**config.mk**
```make
export PLATFORM = asap7
export DESIGN_NAME = stream_frame_sched
export DESIGN_NICKNAME = d
export VERILOG_FILES = /design/src/rtl/stream_sched_pkg.sv /design/src/rtl/stream_frame_counter.sv /design/src/rtl/stream_frame_sched.sv
export SDC_FILE = /design/constraint.sdc
export NUM_CORES = 1
export LEC_CHECK = 0
export BUFFER_PORTS_ARGS = -buffer_cell BUFx2_ASAP7_75t_R
export CORE_MARGIN = 0.5
export CORE_UTILIZATION = 45
export CORNER = BC
export DETAILED_ROUTE_END_ITERATION = 16
export GPL_TIMING_DRIVEN = 0
export PLACE_DENSITY = 0.72
export SYNTH_ARGS = -nofsm -noshare
export SYNTH_HDL_FRONTEND = slang
export SYNTH_SLANG_ARGS = --single-unit
```
**constraint.sdc**
```tcl
# times in ps, capacitances in fF
create_clock -name aclk -period 360 [get_ports aclk]
set_clock_uncertainty 5 [all_clocks]
set_input_delay 90 -clock aclk [delete_from_list [all_inputs] [get_ports aclk]]
set_output_delay 90 -clock aclk [all_outputs]
set_load 2 [all_outputs]
```
**src/rtl/stream_sched_pkg.sv**
```systemverilog
// rtl/stream_sched_pkg.sv - shared types and defaults for the frame scheduler
package stream_sched_pkg;

  typedef enum logic {
    ST_IDLE = 1'b0,
    ST_PASS = 1'b1
  } state_e;

  localparam int DEF_DATA_W   = 24;
  localparam int DEF_H_ACTIVE = 1920;
  localparam int DEF_V_ACTIVE = 1080;

endpackage

```
**src/rtl/stream_frame_counter.sv**
```systemverilog
// rtl/stream_frame_counter.sv - column/row position counter with end-of-line/frame flags
module stream_frame_counter #(
  parameter int H_ACTIVE = 1920,
  parameter int V_ACTIVE = 1080,
  parameter int COL_W    = 11,
  parameter int ROW_W    = 11
) (
  input  logic             clk,
  input  logic             resetn,
  input  logic             beat,
  input  logic             clr,
  output logic [COL_W-1:0] col,
  output logic [ROW_W-1:0] row,
  output logic             eol,
  output logic             eof
);

  logic [COL_W-1:0] col_q, col_d;
  logic [ROW_W-1:0] row_q, row_d;

  always_comb begin
    eol   = (col_q == COL_W'(H_ACTIVE - 1));
    eof   = eol && (row_q == ROW_W'(V_ACTIVE - 1));
    col_d = col_q;
    row_d = row_q;
    if (clr) begin
      col_d = '0;
      row_d = '0;
    end else if (beat) begin
      col_d = eol ? '0 : col_q + 1'b1;
      if (eol) begin
        row_d = eof ? '0 : row_q + 1'b1;
      end
    end
  end

  always_ff @(posedge clk) begin
    if (!resetn) begin
      col_q <= '0;
      row_q <= '0;
    end else begin
      col_q <= col_d;
      row_q <= row_d;
    end
  end

  assign col = col_q;
  assign row = row_q;

endmodule

```
**src/rtl/stream_frame_sched.sv**
```systemverilog
// rtl/stream_frame_sched.sv - frame-granular round-robin sharing of one video stream output
module stream_frame_sched
  import stream_sched_pkg::*;
#(
  parameter int DATA_W   = DEF_DATA_W,
  parameter int H_ACTIVE = DEF_H_ACTIVE,
  parameter int V_ACTIVE = DEF_V_ACTIVE
) (
  input  logic                aclk,
  input  logic                areset_n,
  input  logic [1:0]          src_en,
  input  logic [DATA_W-1:0]   s0_axis_tdata,
  input  logic                s0_axis_tvalid,
  input  logic                s0_axis_tuser,
  input  logic                s0_axis_tlast,
  output logic                s0_axis_tready,
  input  logic [DATA_W-1:0]   s1_axis_tdata,
  input  logic                s1_axis_tvalid,
  input  logic                s1_axis_tuser,
  input  logic                s1_axis_tlast,
  output logic                s1_axis_tready,
  output logic [DATA_W-1:0]   m_axis_tdata,
  output logic                m_axis_tvalid,
  output logic                m_axis_tuser,
  output logic                m_axis_tlast,
  output logic [DATA_W/8-1:0] m_axis_tkeep,
  input  logic                m_axis_tready,
  output logic                grant,
  output logic                busy,
  output logic                err_sof,
  output logic                err_eol,
  output logic [15:0]         frame_cnt0,
  output logic [15:0]         frame_cnt1
);

  localparam int COL_W = (H_ACTIVE > 1) ? $clog2(H_ACTIVE) : 1;
  localparam int ROW_W = (V_ACTIVE > 1) ? $clog2(V_ACTIVE) : 1;

  state_e      state_q, state_d;
  logic        grant_q, grant_d;
  logic        rr_q, rr_d;
  logic [1:0]  en_q, en_d;
  logic [15:0] fc0_q, fc0_d, fc1_q, fc1_d;

  logic [1:0]  s_tvalid, s_tuser, s_tlast, s_tready;
  logic [1:0]  en_eff, req, drain_rdy;
  logic [COL_W-1:0] col;
  logic [ROW_W-1:0] row;
  logic        eol, eof, beat, clr, sof_pos, sof_bad;

  assign s_tvalid = {s1_axis_tvalid, s0_axis_tvalid};
  assign s_tuser  = {s1_axis_tuser,  s0_axis_tuser};
  assign s_tlast  = {s1_axis_tlast,  s0_axis_tlast};

  stream_frame_counter #(
    .H_ACTIVE (H_ACTIVE),
    .V_ACTIVE (V_ACTIVE),
    .COL_W    (COL_W),
    .ROW_W    (ROW_W)
  ) u_counter (
    .clk    (aclk),
    .resetn (areset_n),
    .beat   (beat),
    .clr    (clr),
    .col    (col),
    .row    (row),
    .eol    (eol),
    .eof    (eof)
  );

  // Enables are frozen for the duration of a frame; the live value applies only in IDLE.
  always_comb begin
    en_eff = (state_q == ST_IDLE) ? src_en : en_q;
    for (int i = 0; i < 2; i++) begin
      req[i]       = en_eff[i] & s_tvalid[i] & s_tuser[i];
      drain_rdy[i] = ~en_eff[i] | (s_tvalid[i] & ~s_tuser[i]);
    end
  end

  always_comb begin
    state_d       = state_q;
    grant_d       = grant_q;
    rr_d          = rr_q;
    en_d          = en_eff;
    fc0_d         = fc0_q;
    fc1_d         = fc1_q;
    s_tready      = drain_rdy;
    m_axis_tdata  = grant_q ? s1_axis_tdata : s0_axis_tdata;
    m_axis_tvalid = 1'b0;
    m_axis_tuser  = 1'b0;
    m_axis_tlast  = 1'b0;
    err_sof       = 1'b0;
    err_eol       = 1'b0;
    busy          = 1'b0;
    beat          = 1'b0;
    clr           = 1'b1;
    sof_pos       = (col == '0) && (row == '0);
    sof_bad       = 1'b0;
    case (state_q)
      ST_IDLE: begin
        if (|req) begin
          state_d = ST_PASS;
          grant_d = (&req) ? rr_q : req[1];
        end
      end
      ST_PASS: begin
        busy    = 1'b1;
        clr     = 1'b0;
        // A start-of-frame mid-frame is refused so it can open the next frame.
        sof_bad = s_tvalid[grant_q] & s_tuser[grant_q] & ~sof_pos;
        m_axis_tvalid     = s_tvalid[grant_q] & ~sof_bad;
        m_axis_tuser      = sof_pos;
        m_axis_tlast      = eol;
        s_tready[grant_q] = m_axis_tready & ~sof_bad;
        beat    = m_axis_tvalid & m_axis_tready;
        err_eol = beat & (s_tlast[grant_q] != eol);
        err_sof = sof_bad;
        if (sof_bad) begin
          state_d = ST_IDLE;
          clr     = 1'b1;
        end else if (beat && eof) begin
          state_d = ST_IDLE;
          rr_d    = ~grant_q;
          if (grant_q) fc1_d = fc1_q + 16'd1;
          else         fc0_d = fc0_q + 16'd1;
        end
      end
      default: state_d = ST_IDLE;
    endcase
    if (!areset_n) s_tready = 2'b00;
  end

  always_ff @(posedge aclk) begin
    if (!areset_n) begin
      state_q <= ST_IDLE;
      grant_q <= 1'b0;
      rr_q    <= 1'b0;
      en_q    <= 2'b00;
      fc0_q   <= 16'd0;
      fc1_q   <= 16'd0;
    end else begin
      state_q <= state_d;
      grant_q <= grant_d;
      rr_q    <= rr_d;
      en_q    <= en_d;
      fc0_q   <= fc0_d;
      fc1_q   <= fc1_d;
    end
  end

  assign s0_axis_tready = s_tready[0];
  assign s1_axis_tready = s_tready[1];
  assign m_axis_tkeep   = '1;
  assign grant          = grant_q;
  assign frame_cnt0     = fc0_q;
  assign frame_cnt1     = fc1_q;

endmodule

```
==> results of run 1 <==
-- how the worst min path moves through the flow --
stage / end
3_5_place_dp: frame_cnt0[12]
6_report: frame_cnt0[12]
4_1_cts: frame_cnt0[12]
3_3_place_gp: frame_cnt0[12]
2_1_floorplan: frame_cnt0[12]
5_1_grt: frame_cnt0[12]
-- metal layers --
metal | vias to the layer above | routed length, um | GRT usage | share of wire
M6 | 0 | 0 | 0 | 0
M1 | 1701 | - | - | -
M2 | 2148 | 417 | 0.228 | 0.37
M5 | 0 | 75 | 0.0315 | 0.067
M3 | 296 | 521 | 0.193 | 0.47
M4 | 120 | 99 | 0.0385 | 0.089
M7 | - | 0 | 0 | 0
-- power breakdown --
part | internal, W | switching (W)
logic | 0.0000451 | 0.0000419
clock network | 0.0000908 | 0.0000958
registers | 0.000247 | 0.00000129
total | 0.000383 | 0.000139
-- state kept, by name, summed over array words and instances (netlist names) --
signal	count
en_q	2
state_q	1
rr_q	1
grant	1
u_counter.col	11
u_counter.row	11
frame_cnt0	16
frame_cnt1	16
-- synth_stat cells (2+ instances only) --
| library cell | instances | area, sq um |
|---|---|---|
| OR4x1 | 11 | 1.12 |
| NAND2x1 | 19 | 1.66 |
| OR4x2 | 7 | 0.816 |
| OA21x2 | 2 | 0.204 |
| OA211x2 | 6 | 0.700 |
| OR2x2 | 16 | 1.40 |
| DFFHQNx1 | 59 | 17.2 |
| INVx1 | 40 | 1.75 |
| XOR2x2 | 6 | 0.962 |
| AND2x2 | 49 | 4.29 |
| AND3x1 | 32 | 2.80 |
| AND4x1 | 5 | 0.510 |
| AND3x2 | 2 | 0.204 |
| OR3x1 | 29 | 2.54 |
| XNOR2x2 | 8 | 1.28 |
| OR3x2 | 2 | 0.204 |
| NOR2x1 | 8 | 0.700 |
| OR5x1 | 19 | 2.22 |
| AND5x1 | 3 | 0.350 |
| BUFx2 | 21 | 1.53 |
| BUFx6f | 2 | 0.292 |
| AOI21x1 | 6 | 0.700 |
| OAI21x1 | 17 | 1.98 |
| XNOR2x1 | 7 | 1.22 |
| AO21x1 | 28 | 2.45 |
| AND2x4 | 2 | 0.292 |
-- layout by cell type (no fill, tap or decap), types with 2 or more instances in the layout --
| cell | Yosys | final |
|---|---|---|
| INVx1 | 40 | 39 |
| NAND2x1 | 19 | 19 |
| OAI21x1 | 17 | 17 |
| BUFx2 | 21 | 154 |
| AOI21x1 | 6 | 6 |
| AND4x1 | 5 | 5 |
| XNOR2x2 | 8 | 8 |
| OA21x2 | 2 | 2 |
| BUFx4f | 0 | 2 |
| OR4x2 | 7 | 7 |
| OR4x1 | 11 | 11 |
| AND3x1 | 32 | 32 |
| BUFx6f | 2 | 2 |
| AND3x2 | 2 | 2 |
| XOR2x2 | 6 | 6 |
| OR3x2 | 2 | 2 |
| AND2x2 | 49 | 49 |
| BUFx12 | 0 | 2 |
| XNOR2x1 | 7 | 7 |
| AND2x4 | 2 | 2 |
| OR2x2 | 16 | 16 |
| NOR2x1 | 8 | 8 |
| TIEHIx1 | 1 | 3 |
| DFFHQNx1 | 59 | 59 |
| OR5x1 | 19 | 19 |
| AND5x1 | 3 | 3 |
| OR3x1 | 29 | 29 |
| AO21x1 | 28 | 28 |
| OA211x2 | 6 | 6 |
-- repair_timing --
action | in CTS | in global routing
gates resized for setup | 0 | 1
endpoints found under the setup margin | 0 | 1
endpoints found under the hold margin | 0 | 0
-- critical path: stages, from the launching register on --
cell and delay [ps]:
DFFHQNx1 52, AND5x1 36, AND3x1 22, AOI22x1 16, BUFx2 29, NOR2x1 13
AND2x2 15, BUFx2 14
-- logic make-up after synthesis --
| kind of cell | Yosys count | synth area share |
|---|---|---|
| flip-flops | 59 | 0.339 |
| AND/OR/NAND/NOR | 209 | 0.390 |
| other | 1 | 0.000863 |
| buffers and inverters | 64 | 0.0722 |
| XOR/XNOR | 21 | 0.0684 |
| AO/OA/AOI/OAI | 62 | 0.129 |
-- stage by stage --
stage               area (sq um)  instances  setup slack [ps]   util  hold WS, ps
floorplan                   50.8        418              70.2      -         32.0
global placement            62.0        619              25.4  0.559         33.6
global route                63.6        635              8.17  0.574         35.5
finish                      63.6        635              18.0  0.574         33.9
detailed placement          62.0        619              22.6  0.559         33.6
CTS                         63.6        635              9.42  0.574         34.2
-- area by class of cell --
| cell class | instances | area share |
|---|---|---|
| timing repair buffer | 123 | 0.141 |
| tap | 78 | 0.0357 |
| tie | 3 | 0.00206 |
| clock inverter | 2 | 0.00275 |
| buffer | 24 | 0.0300 |
| inverter | 40 | 0.0277 |
| clock buffer | 14 | 0.0225 |
| sequential | 59 | 0.270 |
| multi-input combinational | 292 | 0.468 |
==> run metrics, run 1 <==
status complete, no violations; FF-to-FF Start u_counter.col[0]; critical path required time 265 ps; Synth Flop Type DFFHQNx1; vias in the first global route 4018; worst rel slew slack 0.863; Post CTS Setup Buffer Count 0; # rows 39; Crit path arrival time 247 ps; Max Clk Rate 2.92 GHz; Worst Max-Slew Pin Slew 43.7 ps; area taken by multi-input logic gates 29.8 sq um; CTS Sinks between 50 and 60; Synth Instances 416; Worst-path clk slew 25 ps; Num CTS Buffers 9; core area 111 sq um; Final Max Tran Viols 0; clk buf depth 2; hold path cells 1; Global Route Usage Sum 0.0999; Detail Placement HPWL 889 um; grt ovf 0; kind of end point of the critical path output pin; warnings from Yosys 1; # DRC 0; Worst-Skew Late Latency 46 ps; Starting Density 0.457; Routability Congestion 0.554; Hold Path Class flop to flop; Fillers 637; worst hold start frame_cnt0[12]; endpoints failing setup 0; Initial DRT Pass Iterations 4; layout cell share with drive strength beyond 1 0.481; PortBufs 123; post-layout min period 342 ps; hold buffers post-CTS 0; Final Hold Viols 0; die extent in x 11.6 um; Cell Area, Synth 50.7 sq um; Ant. Diodes 0; Synth Register Bits slightly below 60; average size of a mapped cell roughly 0.12 sq um; Synth async-reset ratio 0; setup TNS 0 ps; CP endpoint err_eol; first-pass GRT wire length about 1.8 mm; Cell variety after synth 36; CTS tree built; Static Leakage 41.7 nW; Nets roughly 610; Storage cell area between 15 and 20 sq um; DR vias 4265; maximum vdd drop 3.48 mV; CP Max Fanout 10; Worst Reg2Reg Path Length in Cells 7; crit path kind flop to output pin; R2R Setup Slk between 60 and 70 ps; power per cell area 8200 nW/um^2; chip height 11.6 um; largest net degree at the start of global routing 11; crit share post-route 0.950; Routed Wire Length approximately 1.1 mm; Design Power approximately 0.00052 W; wire per inst 1.75 um; Total Die Area 135 sq um; area grow syn2layout 25.5%; antenna-violating nets left 0; # Max-Cap Violations 0; vias per inst between 6 and 7; CTS root buffer BUFx2; H-tree Lvls 3; Top Ports 127; RSZ-0062 raised after global routing false; Critical Path Start u_counter.row[3]; reg-to-reg critical path endpoint frame_cnt1[8]; CP Launch Type flop; Iter 0 DRT Violations just over 80; Seq/Total Area, Yosys 0.339
(Power assumes the default switching activity.)
==> run 2, diff against run 1 <==
--- a/config.mk
+++ b/config.mk
@@ -7,2 +7,3 @@
 export LEC_CHECK = 0
+export ABC_CLOCK_PERIOD_IN_PS = 360
 export BUFFER_PORTS_ARGS = -buffer_cell BUFx2_ASAP7_75t_R
==> constraint.sdc (replaced) <==
# times in ps, capacitances in fF
create_clock -name aclk -period 360 [get_ports aclk]
set_clock_uncertainty 5 [all_clocks]
set_input_delay 54 -clock aclk [delete_from_list [all_inputs] [get_ports aclk]]
set_output_delay 54 -clock aclk [all_outputs]
set_load 2 [all_outputs]
==> run 2 against run 1 <==
Compared with the run above:
- die area unchanged
- sequential cell count stayed put
- first-iteration DRC count stayed put
- sequential share of layout area hardly changed
- global-route usage stayed put
- final cell count did not move
- critical path depth increased by 1
- register-to-register slack is essentially flat
- via count is the same
- non-clock buffer count unchanged
- design area about the same
- clock power hardly changed
- critical endpoint unchanged
==> run metrics, run 2 (same netlist as run 1, synthesis figures left out) <==
status complete, no violations; Worst-path clk slew 24 ps (about the same); hold path cells 3 (+2); post-layout min period 312 ps (-29.6 ps); fin area 63.6 sq um (about the same); Max Clk Rate 3.20 GHz (+9.5%); setup TNS 0 ps (unchanged); # DRC 0 (unchanged); Routability Congestion 0.554 (unchanged); Crit path arrival time 253 ps (+6 ps); FF-to-FF Start u_counter.col[0]; Static Leakage 41.7 nW (about the same); Ant. Diodes 0 (unchanged); CP Max Fanout 10 (unchanged); clk buf depth 2 (unchanged); Num CTS Buffers 9 (unchanged); area grow syn2layout 25.5% (about the same); Top Ports 127 (unchanged); kind of end point of the critical path output pin; power per cell area 8200 nW/um^2 (about the same); most frequent cells in the layout 154 x BUFx2, 59 x DFFHQNx1, 49 x AND2x2, 40 x INVx1, 32 x AND3x1; Fillers 637 (unchanged); RSZ-0062 raised after global routing false; Starting Density 0.457 (unchanged); largest net degree at the start of global routing 11 (unchanged); core area 111 sq um (unchanged); Post CTS Setup Buffer Count 0 (unchanged); antenna-violating nets left 0 (unchanged); crit share post-route 0.868 (-0.0823); Iter 0 DRT Violations 82 (unchanged); hold buffers post-CTS 0 (unchanged); Global Route Usage Sum 0.0999 (unchanged); critical path required time 301 ps (+36 ps); CTS root buffer BUFx2; chip height 11.6 um (unchanged); Final Hold Viols 0 (unchanged); Final Max Tran Viols 0 (unchanged); crit path kind flop to output pin; most common cell after layout, fill and taps aside BUFx2; cts repair resizes 0 (unchanged); worst rel slew slack 0.850 (-0.0132); CP Launch Type flop; Routed Wire Length 1.11 mm (unchanged); Worst Hold End en_q[1]; Hold Path Class primary input to flop; dpl cell area 62.0 sq um (unchanged); CTS Sinks 59 (unchanged); DR vias 4265 (unchanged); CTS tree built; layout cell share with drive strength beyond 1 0.479 (-0.00180); # Max-Cap Violations 0 (unchanged); Final Core Density 0.574 (about the same); Initial DRT Pass Iterations 4 (unchanged); wire per inst 1.75 um (unchanged); vias per inst 6.72 (unchanged); H-tree Lvls 3 (unchanged); # rows 39 (unchanged); Storage cell area 17.2 sq um (unchanged); die extent in x 11.6 um (unchanged); Total Die Area 135 sq um (unchanged); endpoints failing setup 0 (unchanged); worst hold start src_en[1]; Nets 611 (unchanged); R2R Setup Slk 67 ps (about the same); maximum vdd drop 3.48 mV (about the same); Worst-Skew Late Latency 46 ps (about the same); grt ovf 0 (unchanged); reg-to-reg critical path endpoint frame_cnt1[8]; Worst Reg2Reg Path Length in Cells 7 (unchanged); Worst Max-Slew Pin Slew 47.9 ps (+4.24 ps); vias in the first global route 4018 (unchanged); PortBufs 123 (unchanged); area taken by multi-input logic gates 29.8 sq um (unchanged); Detail Placement HPWL 889 um (unchanged); first-pass GRT wire length 1.78 mm (unchanged); Design Power 0.000522 W (about the same)
==> run 2: through the flow <==
| stage | cells | setup WS, ps | hold slack (ps) |
|---|---|---|---|
| global placement | 619 | 69.9 | 33.6 |
| global route | 635 | 30.1 | 27.9 |
| finish | 635 | 47.6 | 30.4 |
| detailed placement | 619 | 69.2 | 33.6 |
| floorplan | 418 | 84.4 | 32.0 |
| CTS | 635 | 45.4 | 29.8 |
==> run 2: worst max-delay path: stages (launching register included) <==
cell      delay (ps)
DFFHQNx1          36
BUFx2             21
INVx1             27
AOI21x1           21
AOI22x1           23
BUFx2             30
NOR2x1            15
AND2x2            17
BUFx2             15
==> run 2: cell type report <==
type | instances | share of cell area
multi-input cells | 292 | 0.468
clock buffers | 14 | 0.0225
plain buffers | 24 | 0.0300
repair buffers | 123 | 0.141
flip-flops and latches | 59 | 0.270
well taps | 78 | 0.0357
tie cells | 3 | 0.00206
clock inverters | 2 | 0.00275
inverters | 40 | 0.0275
==> run 2: how the worst max path moves through the flow <==
stage                     start            end  depth (start not counted)
3_5_place_dp   u_counter.col[0]  frame_cnt0[9]                          7
3_3_place_gp   u_counter.col[0]  frame_cnt0[9]                          7
4_1_cts                   grant        err_eol                          8
5_1_grt                   grant        err_eol                          8
2_1_floorplan  u_counter.col[0]  frame_cnt0[9]                          7
6_report                  grant        err_eol                          8
==> run 2: routing by layer <==
metal	up-vias	global-route usage	routed length, um
M2	2148	0.228	417
M6	0	0	0
M4	120	0.0385	99
M5	0	0.0315	75
M3	296	0.193	521
M7	-	0	0
M1	1701	-	-
==> run 2: where the power goes <==
group	internal, W	switching (W)	total [W]
Clock	0.0000908	0.0000958	0.000187
Sequential	0.000247	0.00000129	0.000248
Combinational	0.0000451	0.0000419	0.0000870
Total	0.000383	0.000139	0.000522
==> run 3, diff against run 2 <==
- CORE_UTILIZATION: 45 -> 53
- PLACE_DENSITY: 0.72 -> 0.88
==> run 3 against run 2 <==
Compared with the run above:
- first-iteration DRC count rose by 30%
- via count rose by 0.52%
- sequential cell count did not move
- register-to-register slack barely moved
- fmax rose by 1.3%
- final cell count fell by 0.94%
- critical path depth did not move
- critical endpoint unchanged
- worst setup slack improved by 4.1 ps
- total power fell by 0.95%
==> run metrics, run 3 (same netlist as run 1, synthesis figures left out) <==
Hold Path Class primary input to flop; CTS root buffer BUFx2; clk buf depth 2 (unchanged); Num CTS Buffers 9 (unchanged); grt ovf 0 (unchanged); Global Route Usage Sum 0.118 (+0.0177); Starting Density 0.537 (+0.0794); vias per inst 6.82 (+1.5%); most common cell after layout, fill and taps aside BUFx2; endpoints failing setup 0 (unchanged); vias in the first global route 4071 (+1.3%); # DRC 0 (unchanged); setup TNS 0 ps (unchanged); worst rel slew slack 0.845 (-0.00537); status complete, no violations; die extent in x 10.8 um (-7.2%); CP Launch Type flop; Worst Max-Slew Pin Slew 49.7 ps (+1.72 ps); # Max-Cap Violations 0 (unchanged); Crit path largest cell delay 36 ps (about the same); cts repair resizes 0 (unchanged); wire per inst 1.74 um (-0.68%); cell mode on critical path BUFx2; Slowest-stage cell, CP DFFHQNx1; kind of end point of the critical path output pin; Final Hold Viols 0 (unchanged); Initial DRT Pass Iterations 4 (unchanged); core area 94.5 sq um (-15%); Routability Congestion 0.538 (-3.0%); Nets 611 (unchanged); RSZ-0062 raised after global routing false; first-pass GRT wire length 1.75 mm (-1.7%); CP Max Fanout 10 (unchanged); hold buffers post-CTS 0 (unchanged); Final Max Tran Viols 0 (unchanged); Detail Placement HPWL 874 um (-1.7%); Static Leakage 41.6 nW (-0.10%); power per cell area 8150 nW/um^2 (-0.63%); H-tree Lvls 3 (unchanged); crit share post-route 0.856 (-0.0115); dpl cell area 61.8 sq um (-0.28%); # rows 36 (-7.7%); most frequent cells in the layout 156 x BUFx2, 59 x DFFHQNx1, 49 x AND2x2, 40 x INVx1, 32 x AND3x1; Worst-path clk slew 21 ps (-4 ps); area grow syn2layout 25.1%; Worst-Skew Late Latency 45 ps (-2 ps); critical path required time 301 ps (about the same); chip height 10.8 um (-7.2%); Crit path arrival time 249 ps (-4 ps); antenna-violating nets left 0 (unchanged); layout cell share with drive strength beyond 1 0.479 (unchanged); Routed Wire Length 1.10 mm (-1.6%); Top Ports 127 (unchanged); CTS Sinks 59 (unchanged); Post CTS Setup Buffer Count 0 (unchanged); crit path kind flop to output pin; largest net degree at the start of global routing 11 (unchanged); Max Clk Rate 3.24 GHz (+1.3%); PortBufs 123 (unchanged); Total Die Area 116 sq um (-14%); Iter 0 DRT Violations 107 (+30%); fin area 63.4 sq um (-0.32%); post-layout min period 308 ps (-4.13 ps); DR vias 4287 (+0.52%); Ant. Diodes 0 (unchanged); crit path cell chain BUFx2 -> INVx1 -> AOI21x1 -> AOI22x1 -> BUFx2 -> NOR2x1 -> AND2x2 -> BUFx2; maximum vdd drop 2.44 mV (-30%); CTS tree built
==> run 3: path summary, 6_finish.rpt <==
check | from | endpoint | slack (ps) | cells past startpoint
worst max register to register | u_counter.col[0] | frame_cnt1[8] | 67 | 7
worst min register to register | frame_cnt1[14] | frame_cnt1[14] | 35 | 1
worst min-delay path | src_en[1] | en_q[1] | 31 | 3
worst max-delay path | grant | err_eol | 52 | 8
==> run 3: metal layers <==
layer	vias to the layer above	wire, um	GRT usage
M1	1700	-	-
M2	2174	379	0.261
M3	294	533	0.236
M4	117	104	0.0325
M5	2	77	0.0458
M6	0	0	0
M7	-	0	0
==> run 3: power breakdown <==
| part | leakage (nW) | internal (W) | switching [W] |
|---|---|---|---|
| registers | 9.72 | 0.000247 | 0.00000132 |
| logic | 30.7 | 0.0000451 | 0.0000416 |
| clock network | 1.15 | 0.0000939 | 0.0000879 |
| total | 41.6 | 0.000386 | 0.000131 |
==> run 3: per-stage QoR <==
stage | std cells | setup WS, ps | hold slack [ps] | total power [W] | util
after global routing | 629 | 39.4 | 28.1 | 0.000530 | 0.671
after floorplan | 418 | 84.4 | 32.0 | 0.000312 | -
after detailed placement | 613 | 68.9 | 34.3 | 0.000345 | 0.655
after CTS | 629 | 52.6 | 30.4 | 0.000518 | 0.671
after global placement | 613 | 71.2 | 33.2 | 0.000344 | 0.655
final | 629 | 51.7 | 31.4 | 0.000517 | 0.671
==> run 3: area by class of cell <==
class	count	area, sq um
fill	487	31.1
multi-input combinational	292	29.8
sequential	59	17.2
timing repair buffer	123	8.97
tap	72	2.10
buffer	24	1.91
inverter	40	1.75
clock buffer	16	1.57
tie	3	0.131
==> run 3: worst max-delay path: cells and delay by family (launching register included) <==
family          cells  cell delay, ps
simple gates        2              32
flops               1              36
compound gates      2              42
buf+inv             4              93
